$ cat src/rtl/mcore_util_pkg.sv
// rtl/mcore_util_pkg.sv - register map, control bit positions and state/mode types for the util fill engine
package mcore_util_pkg;

   localparam logic [7:0] UTIL_REG_ADDR    = 8'h00;
   localparam logic [7:0] UTIL_REG_CTRL    = 8'h04;
   localparam logic [7:0] UTIL_REG_LEN     = 8'h08;
   localparam logic [7:0] UTIL_REG_PATTERN = 8'h0C;
   localparam logic [7:0] UTIL_REG_STEP    = 8'h10;

   // CTRL write bits
   localparam int CTRL_START_BIT    = 0;
   localparam int CTRL_IRQ_EN_BIT   = 3;
   localparam int CTRL_DONE_CLR_BIT = 4;
   localparam int CTRL_MODE_BIT     = 8;

   // STAT read bits (same offset as CTRL)
   localparam int STAT_DONE_BIT = 0;
   localparam int STAT_BUSY_BIT = 1;
   localparam int STAT_ERR_BIT  = 2;

   typedef enum logic [1:0] {
      FILL_IDLE  = 2'd0,
      FILL_ISSUE = 2'd1,
      FILL_DRAIN = 2'd2
   } fill_state_t;

   typedef enum logic {
      FILL_MODE_CONST = 1'b0,
      FILL_MODE_INCR  = 1'b1
   } fill_mode_t;

endpackage

$ cat src/rtl/mcore_fill_issue.sv
// rtl/mcore_fill_issue.sv - beat counters, outstanding throttle and AW/W generation for the fill engine
// Ports:
//   i_clk, i_rst_n          clock, asynchronous active-low reset
//   i_clr                   start pulse: clears counters, loads base address and pattern
//   i_issue_en              engine may issue AW/W beats
//   i_cnt_en                engine accepts write responses
//   i_base_addr, i_len      first beat address, beat count
//   i_pattern, i_step       first beat data, per-beat increment
//   i_mode_incr             1 = incrementing data, 0 = constant data
//   o_aw_*, i_aw_ready      write address channel
//   o_w_*, i_w_ready        write data channel
//   i_b_valid               write response strobe (b_ready is tied high)
//   o_aw_all/o_w_all/o_b_all  all LEN beats issued / written / acknowledged
module mcore_fill_issue
   import mcore_util_pkg::*;
#(
   parameter int DATA_WIDTH      = 32,
   parameter int AXI_ADDR_WIDTH  = 32,
   parameter int LEN_WIDTH       = 16,
   parameter int MAX_OUTSTANDING = 4
) (
   input  logic                      i_clk,
   input  logic                      i_rst_n,
   input  logic                      i_clr,
   input  logic                      i_issue_en,
   input  logic                      i_cnt_en,
   input  logic [AXI_ADDR_WIDTH-1:0] i_base_addr,
   input  logic [LEN_WIDTH-1:0]      i_len,
   input  logic [DATA_WIDTH-1:0]     i_pattern,
   input  logic [DATA_WIDTH-1:0]     i_step,
   input  logic                      i_mode_incr,
   output logic                      o_aw_valid,
   input  logic                      i_aw_ready,
   output logic [AXI_ADDR_WIDTH-1:0] o_aw_addr,
   output logic                      o_w_valid,
   input  logic                      i_w_ready,
   output logic [DATA_WIDTH-1:0]     o_w_data,
   input  logic                      i_b_valid,
   output logic                      o_aw_all,
   output logic                      o_w_all,
   output logic                      o_b_all
);

   localparam int CNT_W = LEN_WIDTH + 1;
   localparam logic [CNT_W-1:0]          MAX_OUT  = CNT_W'(MAX_OUTSTANDING);
   localparam logic [AXI_ADDR_WIDTH-1:0] ADDR_INC = AXI_ADDR_WIDTH'(DATA_WIDTH / 8);

   logic [CNT_W-1:0]          r_aw_cnt;
   logic [CNT_W-1:0]          r_w_cnt;
   logic [CNT_W-1:0]          r_b_cnt;
   logic [AXI_ADDR_WIDTH-1:0] r_aw_addr;
   logic [DATA_WIDTH-1:0]     r_w_data;

   logic [CNT_W-1:0] w_len;
   logic [CNT_W-1:0] w_aw_lead;
   logic             w_aw_valid;
   logic             w_w_valid;
   logic             w_aw_fire;
   logic             w_w_fire;
   logic             w_b_fire;

   assign w_len = {1'b0, i_len};

   // Valids are pure functions of counters that only move on their own
   // handshake, so once raised they stay up until accepted.
   assign w_aw_valid = i_issue_en && (r_aw_cnt < w_len) && ((r_aw_cnt - r_b_cnt) < MAX_OUT);
   assign w_aw_fire  = w_aw_valid && i_aw_ready;
   // A data beat may go in the same cycle as its address, never before it.
   assign w_aw_lead  = r_aw_cnt + CNT_W'(w_aw_fire);
   assign w_w_valid  = i_issue_en && (r_w_cnt < w_len) && (r_w_cnt < w_aw_lead);
   assign w_w_fire   = w_w_valid && i_w_ready;
   // Responses beyond the issued count cannot belong to this run.
   assign w_b_fire   = i_cnt_en && i_b_valid && (r_b_cnt < r_aw_cnt);

   always_ff @(posedge i_clk or negedge i_rst_n) begin
      if (!i_rst_n) begin
         r_aw_cnt  <= '0;
         r_w_cnt   <= '0;
         r_b_cnt   <= '0;
         r_aw_addr <= '0;
         r_w_data  <= '0;
      end else if (i_clr) begin
         r_aw_cnt  <= '0;
         r_w_cnt   <= '0;
         r_b_cnt   <= '0;
         r_aw_addr <= i_base_addr;
         r_w_data  <= i_pattern;
      end else begin
         if (w_aw_fire) begin
            r_aw_cnt  <= r_aw_cnt + 1'b1;
            r_aw_addr <= r_aw_addr + ADDR_INC;
         end
         if (w_w_fire) begin
            r_w_cnt <= r_w_cnt + 1'b1;
            if (i_mode_incr) begin
               r_w_data <= r_w_data + i_step;
            end
         end
         if (w_b_fire) begin
            r_b_cnt <= r_b_cnt + 1'b1;
         end
      end
   end

   assign o_aw_valid = w_aw_valid;
   assign o_aw_addr  = r_aw_addr;
   assign o_w_valid  = w_w_valid;
   assign o_w_data   = r_w_data;
   assign o_aw_all   = (r_aw_cnt == w_len);
   assign o_w_all    = (r_w_cnt == w_len);
   assign o_b_all    = (r_b_cnt == w_len);

endmodule

$ cat src/rtl/mcore_util_fill.sv
// rtl/mcore_util_fill.sv - register-programmed AXI write fill engine (optional MCORE_UTIL_FILL_IRQ_EN)
// Ports:
//   aclk, aresetn                      clock, asynchronous active-low reset
//   mr_addra/mr_dina/mr_douta          register address, write data, registered read data
//   mr_ena, mr_wea                     access enable, byte write enables (any set = word write)
//   m_axi_aw_*                         write address channel
//   m_axi_w_*                          write data channel
//   m_axi_b_*                          write response channel
//   irq                                done & irq_en, only with MCORE_UTIL_FILL_IRQ_EN
module mcore_util_fill
   import mcore_util_pkg::*;
#(
   parameter int DATA_WIDTH      = 32,
   parameter int ADDR_WIDTH      = 32,
   parameter int AXI_ADDR_WIDTH  = 32,
   parameter int LEN_WIDTH       = 16,
   parameter int MAX_OUTSTANDING = 4
) (
   input  logic                      aclk,
   input  logic                      aresetn,
   input  logic [ADDR_WIDTH-1:0]     mr_addra,
   input  logic [DATA_WIDTH-1:0]     mr_dina,
   output logic [DATA_WIDTH-1:0]     mr_douta,
   input  logic                      mr_ena,
   input  logic [DATA_WIDTH/8-1:0]   mr_wea,
   output logic [AXI_ADDR_WIDTH-1:0] m_axi_aw_addr,
   output logic [2:0]                m_axi_aw_prot,
   output logic                      m_axi_aw_valid,
   input  logic                      m_axi_aw_ready,
   output logic [DATA_WIDTH-1:0]     m_axi_w_data,
   output logic [DATA_WIDTH/8-1:0]   m_axi_w_strb,
   output logic                      m_axi_w_valid,
   input  logic                      m_axi_w_ready,
   input  logic [1:0]                m_axi_b_resp,
   input  logic                      m_axi_b_valid,
`ifdef MCORE_UTIL_FILL_IRQ_EN
   output logic                      m_axi_b_ready,
   output logic                      irq
`else
   output logic                      m_axi_b_ready
`endif
);

   fill_state_t               r_state;
   fill_state_t               w_state_nxt;
   logic [AXI_ADDR_WIDTH-1:0] r_addr;
   logic [LEN_WIDTH-1:0]      r_len;
   logic [DATA_WIDTH-1:0]     r_pattern;
   logic [DATA_WIDTH-1:0]     r_step;
   fill_mode_t                r_mode;
   logic                      r_done;
   logic                      r_err;
   logic [DATA_WIDTH-1:0]     r_rdata;
   logic [DATA_WIDTH-1:0]     w_rd_data;

   logic [7:0] w_reg_addr;
   logic       w_wr;
   logic       w_rd;
   logic       w_start_go;
   logic       w_done_set;
   logic       w_done_clr;
   logic       w_busy;
   logic       w_issue_en;
   logic       w_aw_all;
   logic       w_w_all;
   logic       w_b_all;
   logic       w_unused_addr;

   assign w_reg_addr    = mr_addra[7:0];
   assign w_unused_addr = ^mr_addra[ADDR_WIDTH-1:8];
   assign w_wr          = mr_ena && (|mr_wea);
   assign w_rd          = mr_ena && !(|mr_wea);
   assign w_start_go    = w_wr && (w_reg_addr == UTIL_REG_CTRL) &&
                          mr_dina[CTRL_START_BIT] && (r_state == FILL_IDLE);
   // A zero-length start completes on the start edge without leaving IDLE.
   assign w_done_set    = ((r_state == FILL_DRAIN) && w_b_all) ||
                          (w_start_go && (r_len == '0));

`ifdef MCORE_UTIL_FILL_IRQ_EN
   logic r_irq_en;
   logic r_irq;
   assign w_done_clr = w_wr && (w_reg_addr == UTIL_REG_CTRL) && mr_dina[CTRL_DONE_CLR_BIT];
   assign irq        = r_irq;
`else
   assign w_done_clr = 1'b0;
`endif

   // FSM: state register
   always_ff @(posedge aclk or negedge aresetn) begin
      if (!aresetn) begin
         r_state <= FILL_IDLE;
      end else begin
         r_state <= w_state_nxt;
      end
   end

   // FSM: next state
   always_comb begin
      w_state_nxt = r_state;
      case (r_state)
         FILL_IDLE:  if (w_start_go && (r_len != '0)) w_state_nxt = FILL_ISSUE;
         FILL_ISSUE: if (w_aw_all && w_w_all)         w_state_nxt = FILL_DRAIN;
         FILL_DRAIN: if (w_b_all)                     w_state_nxt = FILL_IDLE;
         default:                                     w_state_nxt = FILL_IDLE;
      endcase
   end

   // FSM: outputs
   always_comb begin
      w_busy     = (r_state != FILL_IDLE);
      w_issue_en = (r_state == FILL_ISSUE);
   end

   // Register file and status
   always_ff @(posedge aclk or negedge aresetn) begin
      if (!aresetn) begin
         r_addr    <= '0;
         r_len     <= '0;
         r_pattern <= '0;
         r_step    <= '0;
         r_mode    <= FILL_MODE_CONST;
         r_done    <= 1'b0;
         r_err     <= 1'b0;
         r_rdata   <= '0;
`ifdef MCORE_UTIL_FILL_IRQ_EN
         r_irq_en  <= 1'b0;
         r_irq     <= 1'b0;
`endif
      end else begin
         // Configuration is frozen while a run is in flight.
         if (w_wr && !w_busy) begin
            case (w_reg_addr)
               UTIL_REG_ADDR:    r_addr    <= mr_dina[AXI_ADDR_WIDTH-1:0];
               UTIL_REG_LEN:     r_len     <= mr_dina[LEN_WIDTH-1:0];
               UTIL_REG_PATTERN: r_pattern <= mr_dina;
               UTIL_REG_STEP:    r_step    <= mr_dina;
               UTIL_REG_CTRL:    r_mode    <= fill_mode_t'(mr_dina[CTRL_MODE_BIT]);
               default: ;
            endcase
         end
`ifdef MCORE_UTIL_FILL_IRQ_EN
         if (w_wr && (w_reg_addr == UTIL_REG_CTRL)) begin
            r_irq_en <= mr_dina[CTRL_IRQ_EN_BIT];
         end
         r_irq <= r_done & r_irq_en;
`endif
         if (w_done_set) begin
            r_done <= 1'b1;
         end else if (w_start_go || w_done_clr) begin
            r_done <= 1'b0;
         end
         if (w_start_go) begin
            r_err <= 1'b0;
         end else if (w_busy && m_axi_b_valid && (m_axi_b_resp != 2'b00)) begin
            r_err <= 1'b1;
         end
         if (w_rd) begin
            r_rdata <= w_rd_data;
         end
      end
   end

   always_comb begin
      w_rd_data = '0;
      case (w_reg_addr)
         UTIL_REG_ADDR:    w_rd_data[AXI_ADDR_WIDTH-1:0] = r_addr;
         UTIL_REG_CTRL: begin
            w_rd_data[STAT_DONE_BIT] = r_done;
            w_rd_data[STAT_BUSY_BIT] = w_busy;
            w_rd_data[STAT_ERR_BIT]  = r_err;
            w_rd_data[CTRL_MODE_BIT] = r_mode;
`ifdef MCORE_UTIL_FILL_IRQ_EN
            w_rd_data[CTRL_IRQ_EN_BIT] = r_irq_en;
`endif
         end
         UTIL_REG_LEN:     w_rd_data[LEN_WIDTH-1:0] = r_len;
         UTIL_REG_PATTERN: w_rd_data = r_pattern;
         UTIL_REG_STEP:    w_rd_data = r_step;
         default: ;
      endcase
   end

   mcore_fill_issue #(
      .DATA_WIDTH      (DATA_WIDTH),
      .AXI_ADDR_WIDTH  (AXI_ADDR_WIDTH),
      .LEN_WIDTH       (LEN_WIDTH),
      .MAX_OUTSTANDING (MAX_OUTSTANDING)
   ) u_issue (
      .i_clk       (aclk),
      .i_rst_n     (aresetn),
      .i_clr       (w_start_go),
      .i_issue_en  (w_issue_en),
      .i_cnt_en    (w_busy),
      .i_base_addr (r_addr),
      .i_len       (r_len),
      .i_pattern   (r_pattern),
      .i_step      (r_step),
      .i_mode_incr (r_mode == FILL_MODE_INCR),
      .o_aw_valid  (m_axi_aw_valid),
      .i_aw_ready  (m_axi_aw_ready),
      .o_aw_addr   (m_axi_aw_addr),
      .o_w_valid   (m_axi_w_valid),
      .i_w_ready   (m_axi_w_ready),
      .o_w_data    (m_axi_w_data),
      .i_b_valid   (m_axi_b_valid),
      .o_aw_all    (w_aw_all),
      .o_w_all     (w_w_all),
      .o_b_all     (w_b_all)
   );

   assign mr_douta      = r_rdata;
   assign m_axi_aw_prot = 3'b000;
   assign m_axi_w_strb  = '1;
   assign m_axi_b_ready = 1'b1;

endmodule

$ cat config.mk
export PLATFORM = asap7
export DESIGN_NAME = mcore_util_fill
export DESIGN_NICKNAME = d
export VERILOG_FILES = /design/src/rtl/mcore_util_pkg.sv /design/src/rtl/mcore_fill_issue.sv /design/src/rtl/mcore_util_fill.sv
export SDC_FILE = /design/constraint.sdc
export NUM_CORES = 1
export LEC_CHECK = 0
export BUFFER_PORTS_ARGS = -buffer_cell BUFx2_ASAP7_75t_R
export CORE_UTILIZATION = 50
export CORNER = TC
export CTS_CLUSTER_SIZE = 16
export DETAILED_ROUTE_END_ITERATION = 16
export GPL_ROUTABILITY_DRIVEN = 0
export PLACE_DENSITY = 0.7
export SETUP_SLACK_MARGIN = 50.0
export SLEW_MARGIN = 30
export SYNTH_ARGS = -nofsm -noshare
export SYNTH_HDL_FRONTEND = slang
export SYNTH_HIERARCHICAL = 1
export SYNTH_MINIMUM_KEEP_SIZE = 0
export SYNTH_SLANG_ARGS = --single-unit
export TNS_END_PERCENT = 50
$ cat constraint.sdc
# times in ps, capacitances in fF
create_clock -name aclk -period 1156 [get_ports aclk]
set_clock_uncertainty 20 [all_clocks]
set_input_delay 231.2 -clock aclk [delete_from_list [all_inputs] [get_ports aclk]]
set_output_delay 231.2 -clock aclk [all_outputs]
set_load 1 [all_outputs]
# Word level (Yosys, flattened, before mapping)
# Index checks and enable logic that the tools add are counted.
# Widths: inputs -> output; s select.
# classes
addsub	7
n_lt_le_gt_ge	5
eq_ne	12
muxes	24
n_reduce_logical	42
# ops
op	n
$mux 32	5
$mux 17	6
$add 17x1->17 const B	3
$eq 17x16->1	3
$pmux 16 s3	1
$lt 17x16->1	2
$lt 17x17->1	2
$add 32x3->32 const B	1
$add 32x32->32	1
$pmux 7 s4	1
$pmux 5 s4	1
$logic_and 1x1->1	19
$add 17x1->17	1
$lt 17x3->1 const B	1
$sub 17x17->17	1
$eq 8x4->1 const B	2
$logic_not 16->1	1
$reduce_bool 16->1	1
$reduce_bool 2->1	8
$pmux 3 s5	1
$reduce_and 2->1	6
$eq 8x3->1 const B	1
$eq 8x5->1 const B	1
$logic_not 8->1	1
13 further kinds	20
# word_totals
regBits	264
inputBits	76
out_inout_bits	106
word_cells	104

# Depth between registers and ports, before layout
# depth
ltp_word	10
mapped_depth	28
ltp_nobuf	28

# By module
# The synthesis kept the hierarchy.
# modules_own_cells
mod	n_inst	cells_per_inst	area_each_um2	seq_area_each_um2
mcore_fill_issue	1	1321	169.930	43.594
mcore_util_fill	1	793	110.721	56.483

# Worst setup path before layout
# Ideal clock, no wire load.
# synth_timing
path_kind	flip-flop to flip-flop
from	register u_issue.r_w_data[0], in the netlist u_issue/o_w_data[0]
to	register u_issue.r_w_data[31], in the netlist u_issue/o_w_data[31]
setup_ps	8.5
t_arrival_ps	855.8
t_required_ps	1127.5
slack_ps	271.6
stages_incl_launch_ff	29
n_path_buf	0
synth_period_minus_slack_ps	884.4
path_cell_list	DFFASRHQNx1 -> INVx1 -> NAND2x1 -> FAx1 -> INVx1 -> FAx1 -> MAJx2 -> MAJx2 -> MAJx2 -> MAJx2 -> FAx1 -> INVx1 -> FAx1 -> INVx1 -> MAJx2 -> AO221x1 -> AO22x1 -> OA211x2 -> AO222x2 -> AO221x1 -> AO32x1 -> AO21x1 -> AO21x1 -> MAJx2 -> MAJx2 -> XOR2x2 -> AND4x1 -> XNOR2x2 -> AO21x1
# synth_via
elab_chain_len	4
# synth_lines
item	line_no	text
start, declared	mcore_fill_issue.sv:52	logic [DATA_WIDTH-1:0] r_w_data;
start signal, assigned	mcore_fill_issue.sv:87	r_w_data <= i_pattern;
start signal, assigned	mcore_fill_issue.sv:96	r_w_data <= r_w_data + i_step;
$add 32x32->32	mcore_fill_issue.sv:96	
$mux 32	mcore_fill_issue.sv:95	if (i_mode_incr) begin
$mux 32	mcore_fill_issue.sv:93	if (w_w_fire) begin
$mux 32	mcore_fill_issue.sv:82	end else if (i_clr) begin
# No other way between the ends. The select of a mux whose other input is x is not followed.
# A chain may end at the register's enable or synchronous reset.

# Final worst setup path
# layout_timing
from	register u_issue.r_aw_cnt[4]
to	output m_axi_w_valid
# layout_via
elab_chain_len	7
elab_cells_between_ends	9
classes_between	add/sub: 2; order compare: 3; reduce/logical: 4
# layout_lines
item	line_no	text
start, declared	mcore_fill_issue.sv:48	logic [CNT_W-1:0] r_aw_cnt;
start signal, assigned	mcore_fill_issue.sv:90	r_aw_cnt <= r_aw_cnt + 1'b1;
$sub 17x17->17 or $lt 17x16->1 (tied branches)	mcore_fill_issue.sv:66	assign w_aw_valid = i_issue_en && (r_aw_cnt < w_len) && ((r_aw_cnt - r_b_cnt) < MAX_OUT);
$lt 17x3->1 or $logic_and 1x1->1 (tied branches)	mcore_fill_issue.sv:66	
$logic_and 1x1->1	mcore_fill_issue.sv:66	
$logic_and 1x1->1	mcore_fill_issue.sv:67	assign w_aw_fire = w_aw_valid && i_aw_ready;
$add 17x1->17 *	mcore_fill_issue.sv:69	assign w_aw_lead = r_aw_cnt + CNT_W'(w_aw_fire);
$lt 17x17->1 *	mcore_fill_issue.sv:70	assign w_w_valid = i_issue_en && (r_w_cnt < w_len) && (r_w_cnt < w_aw_lead);
$logic_and 1x1->1 *	mcore_fill_issue.sv:70	
end, declared	mcore_util_fill.sv:32	output logic m_axi_w_valid,
# Mark *: on every way between the ends. The rest lies on a longest branch, timed or not.

==> out/metrics.csv <==
metric;value;unit
synth warn;33;
Num CTS Buffers;20;
Hold Fails Final Rpt;0;
root buf cell;BUFx8;
post-cts gate resize count;0;
depth of the worst register-to-register path;28;
crit share post-route;0.928;
Wirelength per Cell;2.75;um
leading cell types in the layout, fill and taps excluded;INVx1, TIEHIx1, DFFASRHQNx1;
R2R setup slack;193;ps
CP endpoint kind;output port;
largest net degree at the start of global routing;115;
register area;100;um^2
clock latency at the later pin of the worst-skew pair;92;ps
Overflow after GRT;0;
WL M2;2460;um
vias post-DR;21600;
Die Wd;25.7;um
Port-buffer cells;149;
Crit. Startpoint;u_issue/r_aw_cnt[4]$_DFFE_PN0P_;
total of max-cap violations;0;
final antenna diode count;0;
DP Worst Slack;163;ps
vias per inst;8.28;
first-pass GRT wire length;10700;um
Worst Hold Depth;1;
M3 wire len;3750;um
post-route ant nets;0;
Synth Area per Inst;0.133;um^2
CTS Buffer Depth;3;
register area share after synthesis;0.357;
simple-gate portion of the synthesized area;0.209;
crit path capture;m_axi_w_valid;
Final TNS setup;0;ps
Worst-path clk slew;13;ps
first-pass iteration count of the detailed router;6;
setup ws final;83.8;ps
RSZ-0062 raised after global routing;false;
HP Class;register to register;
Worst Path Required;905;ps
standard-cell rows;87;
leak pwr;270;nW
worst r2r dst;u_issue/o_w_data[31]$_DFFE_PN0P_;
Post-Syn Instances;2114;
die footprint;660;um^2
DRT iter0 DRCs;525;
Netlist cell types;55;
status;completed;
Area growth syn-to-layout;9.42;%
dpl hpwl;5140;um
cts hold-fix bufs;0;
M4 WL;742;um
adder-cell area share of the yosys netlist;0.0183;
area fraction in compound gates after synthesis;0.246;
DRC violations left;0;
crit start category;register;
fin crit period;1072;ps
PwrDens;1540;nW/um^2
Final setup viols;0;
f_max;933;MHz
Worst IR Drop VDD;0.00108;V
Synth async-reset ratio;1.00;
flops & latches, synth;264;
most common cell after layout, fill and taps aside;INVx1;
worst slew pin tran;214;ps
Total GRT Usage;0.126;
WL final;7180;um
largest family of logic cells by synthesized area;compound AO/OA/AOI/OAI gates;
fill cell count;2953;
share of layout cells above drive strength 1;0.311;
critical path arrival;821;ps
predominant post-synthesis flop cell;DFFASRHQNx1;
Placeable Area;556;um^2
CTS Sinks;264;
H-tree levels;1;
nets;2514;
worst r2r src;r_step[0]$_DFFE_PN0P_;
crit path kind;register to output port;
max-slew violation count;0;
I/O Pins;182;
CTS tree;built;
worst-path maximum fanout;12;
Die Y-Extent;25.7;um
Worst slew margin;0.331;
number of global-route vias before repair;19000;
smallest hold slack;37.5;ps
initial core utilization;0.505;
XOR/XNOR Fraction of Synth Area;0.0787;
Multi-input gate area;155;um^2
post-CTS setup buffers;0;
mapped cell area;281;um^2
cell families after synthesis:
logic type | count (synthesis)
and+or+nand+nor | 618
AOI/OAI and AO/OA | 603
buffers and inverters | 452
DFF | 264
xor gates and xnor gates | 137
adders and majority gates | 37
other | 3
how the worst min path moves through the flow:
| stage | slack (ps) | endpoint | from |
|---|---|---|---|
| floorplan | 35 | mr_douta[15]$_DFFE_PN0P_ | mr_douta[15]$_DFFE_PN0P_ |
| global placement | 37 | mr_douta[11]$_DFFE_PN0P_ | mr_douta[11]$_DFFE_PN0P_ |
| detailed placement | 38 | mr_douta[9]$_DFFE_PN0P_ | mr_douta[9]$_DFFE_PN0P_ |
| CTS | 38 | mr_douta[9]$_DFFE_PN0P_ | mr_douta[9]$_DFFE_PN0P_ |
| global route | 40 | mr_douta[14]$_DFFE_PN0P_ | mr_douta[14]$_DFFE_PN0P_ |
| finish | 37 | mr_douta[11]$_DFFE_PN0P_ | mr_douta[11]$_DFFE_PN0P_ |
through the flow:
step	area (um^2)	instances	power (mW)	utilization
4_1_cts	304	2601	0.470	0.548
5_1_grt	307	2610	0.484	0.553
3_5_place_dp	298	2577	0.253	0.536
2_1_floorplan	292	2383	0.229	-
6_report	307	2610	0.472	0.553
3_3_place_gp	298	2577	0.253	0.536
sequential cells by signal, summed over array words and instances (netlist names):
name               flops
r_mode                 1
r_state                2
r_len                 16
u_issue/o_aw_addr     32
r_addr                32
mr_douta              32
u_issue/r_b_cnt       17
u_issue/r_aw_cnt      17
u_issue/r_w_cnt       17
r_pattern             32
r_err                  1
u_issue/o_w_data      32
r_step                32
r_done                 1
metal layers:
| metal | GRT usage | vias up | part of all wire |
|---|---|---|---|
| M1 | - | 7586 | - |
| M2 | 0.287 | 12300 | 0.34 |
| M3 | 0.279 | 1580 | 0.52 |
| M4 | 0.0197 | 166 | 0.10 |
| M5 | 0.0258 | 0 | 0.030 |
| M6 | 0 | 0 | 0 |
| M7 | 0 | - | 0 |
synthesized netlist by cell type (5+ instances only):
cell type | n | area (um^2)
AO21x1 | 184 | 16.1
AOI211x1 | 11 | 1.92
AND4x1 | 31 | 3.16
NAND3x1 | 11 | 1.76
OR5x1 | 7 | 0.816
AO22x1 | 20 | 2.62
OR2x2 | 40 | 3.50
OR3x1 | 154 | 13.5
MAJx2 | 33 | 4.33
OAI22x1 | 10 | 1.46
AND3x1 | 65 | 5.69
DFFASRHQNx1 | 264 | 100
BUFx6f | 16 | 2.33
AO211x2 | 5 | 1.17
BUFx3 | 13 | 1.14
AOI21x1 | 20 | 2.33
OA31x2 | 7 | 1.53
INVx1 | 304 | 13.3
XNOR2x2 | 102 | 16.4
NOR2x1 | 80 | 7.00
XOR2x2 | 28 | 4.49
OA211x2 | 33 | 3.85
OA21x2 | 167 | 17.0
XNOR2x1 | 7 | 1.22
AOI22x1 | 38 | 5.54
OAI21x1 | 23 | 2.68
NAND2x1 | 64 | 5.60
BUFx2 | 112 | 8.16
OA22x2 | 8 | 1.17
OR4x1 | 33 | 3.37
AO31x2 | 5 | 1.17
AND5x1 | 8 | 0.933
OA222x2 | 5 | 0.875
NOR3x1 | 15 | 2.41
AND2x2 | 101 | 8.84
AO32x1 | 15 | 1.75
AO221x1 | 39 | 5.69
power breakdown:
group	leakage [nW]	switching (mW)	total, mW	internal, mW
logic	217	0.0314	0.0550	0.0234
clock network	10.5	0.0996	0.221	0.121
registers	42.4	0.00585	0.196	0.190
worst max-delay path, cell delays in order, from the launching register on:
cell and delay (ps):
DFFASRHQNx1 101, INVx1 50, AO22x1 52, AO32x1 37
AO21x2 37, XNOR2x2 33, AND5x1 44, AND5x2 43
AND5x1 57, AND3x1 31, XNOR2x2 32, AOI211x1 42
NAND3x1 39, AO21x2 52, AND3x1 49, BUFx2 26
area by class of cell:
type	count	share of cell area
Tie cell	272	0.0387
Tap cell	174	0.0165
Multi-Input combinational cell	1395	0.504
Clock inverter	1	0.000237
Inverter	308	0.0442
Timing Repair Buffer	173	0.0487
Sequential cell	264	0.326
Clock buffer	23	0.0217
No activity file was read; power rests on OpenSTA's default activity.
